[config.mk]
export PLATFORM = asap7
export DESIGN_NAME = serial_word_receiver_flat
export DESIGN_NICKNAME = d
export VERILOG_FILES = /design/src/rtl/serial_word_receiver_if.sv /design/src/rtl/serial_word_receiver.sv /design/src/flat_wrapper.sv
export SDC_FILE = /design/constraint.sdc
export NUM_CORES = 1
export LEC_CHECK = 0
export CORE_ASPECT_RATIO = 0.7
export CORE_MARGIN = 1
export CORE_UTILIZATION = 55
export CORNER = BC
export CTS_CLUSTER_SIZE = 40
export DETAILED_ROUTE_END_ITERATION = 8
export DONT_BUFFER_PORTS = 1
export GPL_TIMING_DRIVEN = 0
export PLACE_DENSITY_LB_ADDON = 0.15
export SLEW_MARGIN = 20
export SYNTH_ARGS = -nofsm -noshare
export SYNTH_HDL_FRONTEND = slang
export SYNTH_SLANG_ARGS = --single-unit
[constraint.sdc]
# times in ps, capacitances in fF
create_clock -name Clock -period 260 [get_ports Clock]
set_input_delay 13 -clock Clock [delete_from_list [all_inputs] [get_ports Clock]]
set_output_delay 13 -clock Clock [all_outputs]
set_load 5 [all_outputs]
[src/rtl/serial_word_receiver_if.sv]
// Receiver-side bundle: serial line in, CPU-facing word/valid/status out.
interface serial_word_receiver_if;
    logic        RX;
    logic        Read_Ack;
    logic [15:0] SerialRead;
    logic        SerialValid;
    logic        Overrun;
    logic        Frame_Error;
    logic        Busy;

    modport master (
        output RX, Read_Ack,
        input  SerialRead, SerialValid, Overrun, Frame_Error, Busy
    );

    modport slave (
        input  RX, Read_Ack,
        output SerialRead, SerialValid, Overrun, Frame_Error, Busy
    );
endinterface

[src/rtl/serial_word_receiver.sv]
// 8N1 receiver that pairs two bytes (low first) into a 16-bit word held until the CPU acks it.
module serial_word_receiver #(
    parameter int unsigned CLKS_PER_BIT = 434,
    parameter int unsigned GAP_BITS     = 20
) (
    input logic                   Clock,
    input logic                   Reset,
    serial_word_receiver_if.slave bus
);
    localparam int unsigned CntW      = $clog2(CLKS_PER_BIT);
    localparam int unsigned GapCycles = GAP_BITS * CLKS_PER_BIT;
    localparam int unsigned GapW      = $clog2(GapCycles + 1);
    localparam logic [CntW-1:0] CntLast = CntW'(CLKS_PER_BIT - 1);
    localparam logic [CntW-1:0] CntHalf = CntW'(CLKS_PER_BIT / 2 - 1);
    localparam logic [GapW-1:0] GapLast = GapW'(GapCycles - 1);

    typedef enum logic [1:0] {StIdle, StStart, StData, StStop} state_e;

    logic            rx_meta_q, line;
    state_e          state_q, state_d;
    logic [CntW-1:0] cnt_q, cnt_d;
    logic [2:0]      idx_q, idx_d;
    logic [7:0]      shift_q, shift_d;
    logic            ferr_wait_q, ferr_wait_d;
    logic            byte_done, frame_err;

    logic            pair_high_q;
    logic [7:0]      low_q;
    logic [GapW-1:0] gap_q;
    logic [15:0]     word_q;
    logic            valid_q, overrun_q, ferr_q;
    logic            start_seen;

    always_ff @(posedge Clock) begin
        if (Reset) begin
            rx_meta_q   <= 1'b1;
            line        <= 1'b1;
            state_q     <= StIdle;
            cnt_q       <= '0;
            idx_q       <= '0;
            shift_q     <= '0;
            ferr_wait_q <= 1'b0;
        end else begin
            rx_meta_q   <= bus.RX;
            line        <= rx_meta_q;
            state_q     <= state_d;
            cnt_q       <= cnt_d;
            idx_q       <= idx_d;
            shift_q     <= shift_d;
            ferr_wait_q <= ferr_wait_d;
        end
    end

    always_comb begin
        state_d     = state_q;
        cnt_d       = cnt_q;
        idx_d       = idx_q;
        shift_d     = shift_q;
        ferr_wait_d = ferr_wait_q;
        byte_done   = 1'b0;
        frame_err   = 1'b0;
        unique case (state_q)
            StIdle: begin
                if (!line) begin
                    state_d = StStart;
                    cnt_d   = '0;
                end
            end
            StStart: begin
                if (cnt_q == CntHalf) begin
                    if (line) begin
                        state_d = StIdle;
                    end else begin
                        state_d = StData;
                        cnt_d   = '0;
                        idx_d   = '0;
                    end
                end else begin
                    cnt_d = cnt_q + CntW'(1);
                end
            end
            StData: begin
                if (cnt_q == CntLast) begin
                    cnt_d   = '0;
                    shift_d = {line, shift_q[7:1]};
                    if (idx_q == 3'd7) begin
                        state_d = StStop;
                    end else begin
                        idx_d = idx_q + 3'd1;
                    end
                end else begin
                    cnt_d = cnt_q + CntW'(1);
                end
            end
            StStop: begin
                // After a bad stop bit, hold here until the line returns high.
                if (ferr_wait_q) begin
                    if (line) begin
                        state_d     = StIdle;
                        ferr_wait_d = 1'b0;
                    end
                end else if (cnt_q == CntLast) begin
                    if (line) begin
                        byte_done = 1'b1;
                        state_d   = StIdle;
                    end else begin
                        frame_err   = 1'b1;
                        ferr_wait_d = 1'b1;
                    end
                end else begin
                    cnt_d = cnt_q + CntW'(1);
                end
            end
            default: state_d = StIdle;
        endcase
    end

    assign start_seen = (state_q == StIdle) && !line;

    always_ff @(posedge Clock) begin
        if (Reset) begin
            pair_high_q <= 1'b0;
            low_q       <= '0;
            gap_q       <= '0;
            word_q      <= '0;
            valid_q     <= 1'b0;
            overrun_q   <= 1'b0;
            ferr_q      <= 1'b0;
        end else begin
            overrun_q <= 1'b0;
            ferr_q    <= frame_err;

            if (start_seen) begin
                gap_q <= '0;
            end else if (state_q == StIdle && pair_high_q) begin
                gap_q <= gap_q + GapW'(1);
            end

            if (frame_err) begin
                pair_high_q <= 1'b0;
            end else if (byte_done) begin
                if (!pair_high_q) begin
                    low_q       <= shift_q;
                    pair_high_q <= 1'b1;
                    gap_q       <= '0;
                end else begin
                    word_q      <= {shift_q, low_q};
                    pair_high_q <= 1'b0;
                end
            end else if (state_q == StIdle && pair_high_q && gap_q == GapLast) begin
                pair_high_q <= 1'b0;
            end

            // A completing word beats a same-cycle ack; only an unacked overwrite is an overrun.
            if (byte_done && pair_high_q) begin
                valid_q   <= 1'b1;
                overrun_q <= valid_q && !bus.Read_Ack;
            end else if (bus.Read_Ack && valid_q) begin
                valid_q <= 1'b0;
            end
        end
    end

    assign bus.SerialRead  = word_q;
    assign bus.SerialValid = valid_q;
    assign bus.Overrun     = overrun_q;
    assign bus.Frame_Error = ferr_q;
    assign bus.Busy        = (state_q != StIdle);
endmodule

[src/flat_wrapper.sv]
// flat-port wrapper written by rule: the top's interface ports become plain ports
module serial_word_receiver_flat 
#(
    parameter int unsigned CLKS_PER_BIT = 434,
    parameter int unsigned GAP_BITS     = 20
)
  (Clock, Reset, bus_RX, bus_Read_Ack, bus_SerialRead, bus_SerialValid, bus_Overrun, bus_Frame_Error, bus_Busy);
  serial_word_receiver_if bus_i ();
  input logic Clock;
  input logic Reset;
  input wire logic [$bits(bus_i.RX)-1:0] bus_RX;
  input wire logic [$bits(bus_i.Read_Ack)-1:0] bus_Read_Ack;
  output wire logic [$bits(bus_i.SerialRead)-1:0] bus_SerialRead;
  output wire logic [$bits(bus_i.SerialValid)-1:0] bus_SerialValid;
  output wire logic [$bits(bus_i.Overrun)-1:0] bus_Overrun;
  output wire logic [$bits(bus_i.Frame_Error)-1:0] bus_Frame_Error;
  output wire logic [$bits(bus_i.Busy)-1:0] bus_Busy;
  assign bus_i.RX = bus_RX;
  assign bus_i.Read_Ack = bus_Read_Ack;
  assign bus_SerialRead = bus_i.SerialRead;
  assign bus_SerialValid = bus_i.SerialValid;
  assign bus_Overrun = bus_i.Overrun;
  assign bus_Frame_Error = bus_i.Frame_Error;
  assign bus_Busy = bus_i.Busy;
  serial_word_receiver #(.CLKS_PER_BIT(CLKS_PER_BIT), .GAP_BITS(GAP_BITS)) u_core (.Clock(Clock), .Reset(Reset), .bus(bus_i));
endmodule
==> results of run 1 <==
state kept, by name, summed over array words and instances, names as in the netlist:
name / flops
u_core.low_q: 8
u_core.ferr_wait_q: 1
u_core.bus.Frame_Error: 1
u_core.state_q: 2
u_core.line: 1
u_core.shift_q: 8
u_core.rx_meta_q: 1
u_core.bus.SerialValid: 1
u_core.bus.Overrun: 1
u_core.pair_high_q: 1
u_core.bus.SerialRead: 16
u_core.cnt_q: 9
u_core.idx_q: 3
u_core.gap_q: 14
path summary, 6_finish.rpt:
path | end | slack [ps] | depth (start not counted)
worst max register to register | u_core.gap_q[12] | 6 | 7
worst max-delay path | u_core.gap_q[12] | 6 | 7
worst min-delay path | u_core.rx_meta_q | 5 | 4
worst min register to register | u_core.line | 31 | 1
through the flow:
stage / TNS [ps] / util [%] / area [sq um] / cells / setup slack, ps
3_5_place_dp: -0.7686 / 57.94 / 47.78 / 419 / -0.7686
3_3_place_gp: 0 / 57.94 / 47.78 / 419 / 0.2221
4_1_cts: 0 / 61.01 / 50.32 / 443 / 2.940
2_1_floorplan: 0 / - / 46.15 / 363 / 11.77
6_report: 0 / 61.07 / 50.36 / 443 / 6.141
5_1_grt: 0 / 61.07 / 50.36 / 443 / 0.4685
routing by layer:
layer / vias up / GRT usage, % / share of wire (%)
M7: - / 0 / 0
M6: 0 / 0 / 0
M5: 0 / 2.108 / 2.2
M4: 22 / 3.414 / 11
M3: 186 / 15.00 / 43
M2: 1720 / 21.26 / 44
M1: 1295 / - / -
final cells by class:
type                            instances  area share (%)
Timing Repair Buffer                    9           1.303
Sequential cell                        67           38.85
Clock buffer                           15           3.735
Inverter                               49           4.285
Multi-Input combinational cell        227           45.34
Buffer                                 20           3.243
Tap cell                               56           3.243
worst register-to-register path, delay by kind of cell (launching register included):
kind,cells,stage delay [ps]
XOR/XNOR,1,27
buffers and inverters,1,23
flip-flops,1,54
AND/OR/NAND/NOR,5,143
synth_stat cells (all sizes together), types with 6 or more instances:
library cell	instances
DFFHQN	67
INV	49
NAND2	42
OA211	37
OR3	27
BUF	20
AND3	18
OAI21	12
OR2	12
OR4	12
AND2	11
OA21	10
NOR2	9
AO21	8
AOI21	6
OR5	6
kinds of logic (layout without fill, tap and decap cells):
group | after synthesis | count (layout)
AOI/OAI and AO/OA | 79 | 79
xor gates and xnor gates | 3 | 3
buffers and inverters | 69 | 93
DFF | 67 | 67
and+or+nand+nor | 145 | 145
what timing repair did:
item | in CTS | in global routing
resized for setup | 0 | 3
setup buffers | 0 | 0
endpoints found under the hold margin | 4 | 0
hold buffers | 9 | 0
setup endpoints to repair | 0 | 12
power groups by stage:
stage               Combinational, mW  Sequential, mW  Clock [mW]
CTS                            0.0820           0.396       0.315
floorplan                      0.0701           0.409           0
finish                         0.0821           0.396       0.309
detailed placement             0.0794           0.409           0
global placement               0.0790           0.409           0
global route                   0.0858           0.395       0.326
==> metrics, run 1 <==
filler cell count 442; # nets final 387; Port Buffers 0; top_reg_cell synth DFFHQNx1; Max Fclk 3939 MHz; Final min period 253.9 ps; Clk Latency, worst-skew pair 46 ps; endpoints failing setup 0; Synth Area per Inst 0.1271 sq um; kind of critical path reg2reg; CP Buf/Inv Count 1; cell taking the most area after synthesis DFFHQNx1; synthesized flop and latch total 67; Sw Share 23.59%; First DRT Iteration DRCs 47; multi-input combinational cell area 22.83 sq um; M3 routed WL 348 um; die height 9.664 um; Ys Warns 1; Comb pwr share 10.4%; maximum vdd ir drop 0.006611 V; H-tree depth 3; setup repair after global routing missed its margin false; synthesis-to-layout area growth 9.130%; cells along the critical path OR4x2 -> OR4x1 -> BUFx2 -> OR4x1 -> OR2x2 -> XOR2x2 -> AND2x4; simple-gate share of the synthesized area 28.88%; largest net degree at the start of global routing 11; Die Footprint 125.1 sq um; gpl congestion 0.5781; total track usage 8.535%; data arrival time of the critical path 292 ps; Clock transition at path regs 15 ps; mapped cell area 46.15 sq um; post-synthesis sequential area ratio 42.34%; first-pass GRT wire length 1358 um; vias 3,223; Root Driver BUFx4; P_leak 32.97 nW; final hold violations 0; Crit Path Max Fanout 9; P per Cell Area 15,630 mW/mm^2; Synth Net Count 367; Pint 0.6013 mW; Pre-antenna DRT Iters 3; clock network power share 39.3%; commonest non-fill, non-tap cell in the layout DFFHQNx1; Max Slew Vio Count 0; hold crit path type in2reg; Synth top area share 42.34%; cts bufs inserted 9; largest family of logic cells by synthesized area simple AND/OR/NAND/NOR gates; via/cell ratio 7.275; startpoint of the worst hold path bus_RX; commonest non-fill, non-tap cells in the layout DFFHQNx1 (65), INVx1 (48), NAND2x1 (42), OA211x2 (37); largest cells by area after synthesis DFFHQNx1 (42%), OA211x2 (9.4%), NAND2x1 (8.0%); CP Launch Type flop; slowest stage delay, CP 54 ps; M4 wire len 90 um; Tightest Pin Transition 55.01 ps; vias in the first global route 2,921; skew final 2.397 ps; Setup crit start u_core.pair_high_q; DP HPWL 583 um; top-level port count 24; CP top delay family simple AND/OR/NAND/NOR gates; Clock Path Buffers 2; Die Wd 12.95 um; core area 82.46 sq um; crit share post-route 97.64%; XOR/XNOR share of the synthesized area 1.043%; Post-Syn Instances 363; antenna cell count 0; Req. time, crit path 298 ps; Antenna Nets Post-Route 0; share of layout cells above drive strength 1 31.52%; DRT M2 WL 356 um; worst hold slack 4.732 ps; status complete, no violations; Max Cap Viol 0; clock sink total 67; r2r startpoint u_core.pair_high_q; register area 19.57 sq um; sequential fraction of design power 50.3%; FFs w/ async S/R, synth 0%; Crit path top cell by count OR4x1; final wirelength 814 um; TritonCTS clock tree built; Slew Limit Headroom 82.81%; Worst path slowest cell DFFHQNx2; DRC viols 0; post-synthesis compound-gate area fraction 19.53%; P_sw 0.1856 mW; area share of fa/ha/maj cells after synthesis 0%; total gr overflow 0; CP endpoint kind flop; Rows 28; Initial Utilization 55.96%; DR WL/cell 1.837 um; Synth cell types 29; total power 0.7870 mW
(Power assumes the default switching activity.)
==> run 2, diff against run 1 <==
ABC_AREA = 1   (was not set)
==> metrics, run 2 <==
total gr overflow 0 (unchanged); hold crit path type in2reg (unchanged); TritonCTS clock tree built (unchanged); total power 1.022 mW (was 0.7870 mW); Die Wd 13.86 um (was 12.95 um); final worst slack 39.24 ps (was 6.141 ps); CP Launch Type flop (unchanged); post-synthesis sequential area ratio 36.07% (was 42.34%); Pre-antenna DRT Iters 3 (unchanged); Max Cap Viol 0 (unchanged); skew final 3.181 ps (was 2.397 ps); Clock transition at path regs 18 ps (was 15 ps); mapped cell area 54.17 sq um (was 46.15 sq um); Crit Path Max Fanout 10 (was 9); simple-gate share of the synthesized area 27.75% (was 28.88%); DR WL/cell 1.690 um (was 1.837 um); Fin Setup TNS 0 ps (unchanged); Die Footprint 142.8 sq um (was 125.1 sq um); via/cell ratio 6.650 (was 7.275); Ys Warns 1 (unchanged); antenna cell count 0 (unchanged); gpl congestion 0.5273 (was 0.5781); startpoint of the worst hold path bus_RX (unchanged); Slew Limit Headroom 82.59% (was 82.81%); setup repair after global routing missed its margin false (unchanged); Tightest Pin Transition 55.71 ps (was 55.01 ps); endpoints failing setup 0 (unchanged); FFs w/ async S/R, synth 0% (unchanged); top-level port count 24 (unchanged); data arrival time of the critical path 256 ps (was 292 ps); synthesized flop and latch total 67 (unchanged); die height 10.30 um (was 9.664 um); vias 3,458 (was 3,223); top_reg_cell synth DFFHQNx1 (unchanged); H-tree depth 3 (unchanged); M3 routed WL 378 um (was 348 um); DRC viols 0 (unchanged); Final min period 220.8 ps (was 253.9 ps); XOR/XNOR share of the synthesized area 3.849% (was 1.043%); worst hold slack 1.387 ps (was 4.732 ps); r2r startpoint u_core.cnt_q[2] (was u_core.pair_high_q); largest net degree at the start of global routing 13 (was 11); synth cell count leaders INVx1 (75), DFFHQNx1 (67), NAND2x1 (58) (was DFFHQNx1 (67), INVx1 (48), NAND2x1 (42)); clock sink total 67 (unchanged); largest family of logic cells by synthesized area simple AND/OR/NAND/NOR gates (unchanged); worst hold stages 4 (unchanged); Synth Net Count 443 (was 367); cell with the most instances after synthesis INVx1 (was DFFHQNx1); R2R setup slack 39 ps (was 6 ps); maximum vdd ir drop 0.005110 V (was 0.006611 V); status complete, no violations (unchanged); Synth Area per Inst 0.1234 sq um (was 0.1271 sq um); DRT M2 WL 407 um (was 356 um); Synth cell types 29 (unchanged); core area 95.79 sq um (was 82.46 sq um); kind of critical path reg2reg (unchanged); share of layout cells above drive strength 1 19.13% (was 31.52%); cts bufs inserted 9 (unchanged); Rows 30 (was 28); Synth top area share 36.07% (was 42.34%); # nets final 459 (was 387); DP HPWL 661.8 um (was 583 um); P per Cell Area 17,500 mW/mm^2 (was 15,630 mW/mm^2); Initial Utilization 56.54% (was 55.96%); Req. time, crit path 295 ps (was 298 ps); worst reg2reg path depth 10 (was 7); CP endpoint kind flop (unchanged); Hold EP u_core.rx_meta_q (unchanged); cell taking the most area after synthesis DFFHQNx1 (unchanged); post-synthesis compound-gate area fraction 21.94% (was 19.53%); P_leak 35.18 nW (was 32.97 nW); max FFs per register 16 (unchanged); Root Driver BUFx4 (unchanged); Antenna Nets Post-Route 0 (unchanged); largest cells by area after synthesis DFFHQNx1 (36%), AOI21x1 (11%), NAND2x1 (9.4%) (was DFFHQNx1 (42%), OA211x2 (9.4%), NAND2x1 (8.0%)); M4 wire len 72 um (was 90 um); synthesis-to-layout area growth 7.833% (was 9.130%); first-pass GRT wire length 1470 um (was 1358 um); Port Buffers 0 (unchanged); Post-Syn Instances 439 (was 363); Clk Latency, worst-skew pair 48 ps (was 46 ps); final wirelength 879 um (was 814 um); commonest non-fill, non-tap cell in the layout INVx1 (was DFFHQNx1); Max Fclk 4530 MHz (was 3939 MHz); Max Slew Vio Count 0 (unchanged); final hold violations 0 (unchanged); vias in the first global route 3,082 (was 2,921); Max Used Layer M5 (unchanged); Place WS 43.07 ps (was -0.7686 ps); area share of fa/ha/maj cells after synthesis 0% (unchanged); r2r endpoint u_core.bus.SerialRead[11] (was u_core.gap_q[12]); total track usage 7.940% (was 8.535%); Clock Path Buffers 2 (unchanged); First DRT Iteration DRCs 74 (was 47); commonest non-fill, non-tap cells in the layout INVx1 (75), DFFHQNx1 (67), NAND2x1 (58), AOI21x1 (50), AO21x1 (41) (was DFFHQNx1 (65), INVx1 (48), NAND2x1 (42), OA211x2 (37)); crit share post-route 84.91% (was 97.64%)
-- run 2: changes by cell type after synthesis, moves of 10 or more --
cell / before / now
INVx1: 48 / 75
NAND2x1: 42 / 58
NOR2x1: 8 / 26
NOR2x2: 1 / 13
AOI21x1: 6 / 50
OR4x1: 12 / 2
AO21x1: 8 / 41
OR3x1: 27 / 1
OA211x2: 37 / 0
NAND3x1: 0 / 13
-- run 2: logic make-up after synthesis --
logic type | after synthesis
and+or+nand+nor | 147
AOI/OAI and AO/OA | 112
buffers and inverters | 100
DFF | 67
xor gates and xnor gates | 13
-- run 2: through the flow --
stage | utilization [%] | cells | instance area (sq um)
6_report | 60.97 | 520 | 58.41
5_1_grt | 60.97 | 520 | 58.41
4_1_cts | 60.97 | 520 | 58.41
3_5_place_dp | 58.37 | 499 | 55.91
3_3_place_gp | 58.37 | 499 | 55.91
2_1_floorplan | - | 439 | 54.16
-- run 2: final cells by class --
class	instances	area [sq um]
fill	517	37.38
multi-input combinational	272	29.00
sequential	67	19.54
inverter	80	3.587
buffer	20	2.041
tap	60	1.750
clock buffer	12	1.589
clock inverter	4	0.5395
timing repair buffer	5	0.3645
-- run 2: metal layers --
layer,up-vias,track usage [%]
M1,1409,-
M2,1884,20.64
M3,141,13.23
M4,24,2.905
M5,0,2.312
M6,0,0
M7,-,0
-- run 2: worst max-delay path by stage --
stage | slack [ps] | depth (start not counted) | startpoint | end
4_1_cts | 43 | 10 | u_core.cnt_q[2] | u_core.bus.SerialRead[12]
2_1_floorplan | 56 | 11 | u_core.cnt_q[2] | u_core.gap_q[11]
3_5_place_dp | 43 | 10 | u_core.cnt_q[0] | u_core.gap_q[7]
5_1_grt | 34 | 10 | u_core.cnt_q[2] | u_core.bus.SerialRead[14]
6_report | 39 | 10 | u_core.cnt_q[2] | u_core.bus.SerialRead[11]
3_3_place_gp | 45 | 11 | u_core.cnt_q[2] | u_core.gap_q[8]
-- run 2: power breakdown --
part | internal [mW] | switching, mW
registers | 0.408 | 0.0172
clock network | 0.161 | 0.154
logic | 0.0877 | 0.193
-- run 2: what timing repair did --
item / CTS / global route
hold endpoints to repair: 3 / 0
setup buffers: 0 / 0
resized for setup: 0 / 0
hold buffers: 5 / 0
-- run 2: critical path, cell delays in order (launching register included) --
cell and delay [ps]:
DFFHQNx1 53, INVx3 15, NOR2x1 16, NAND2x1 10
NOR2x1 11, AND4x1 22, BUFx3 17, AND2x4 22
BUFx12f 17, NAND2x1 9, AOI21x1 9
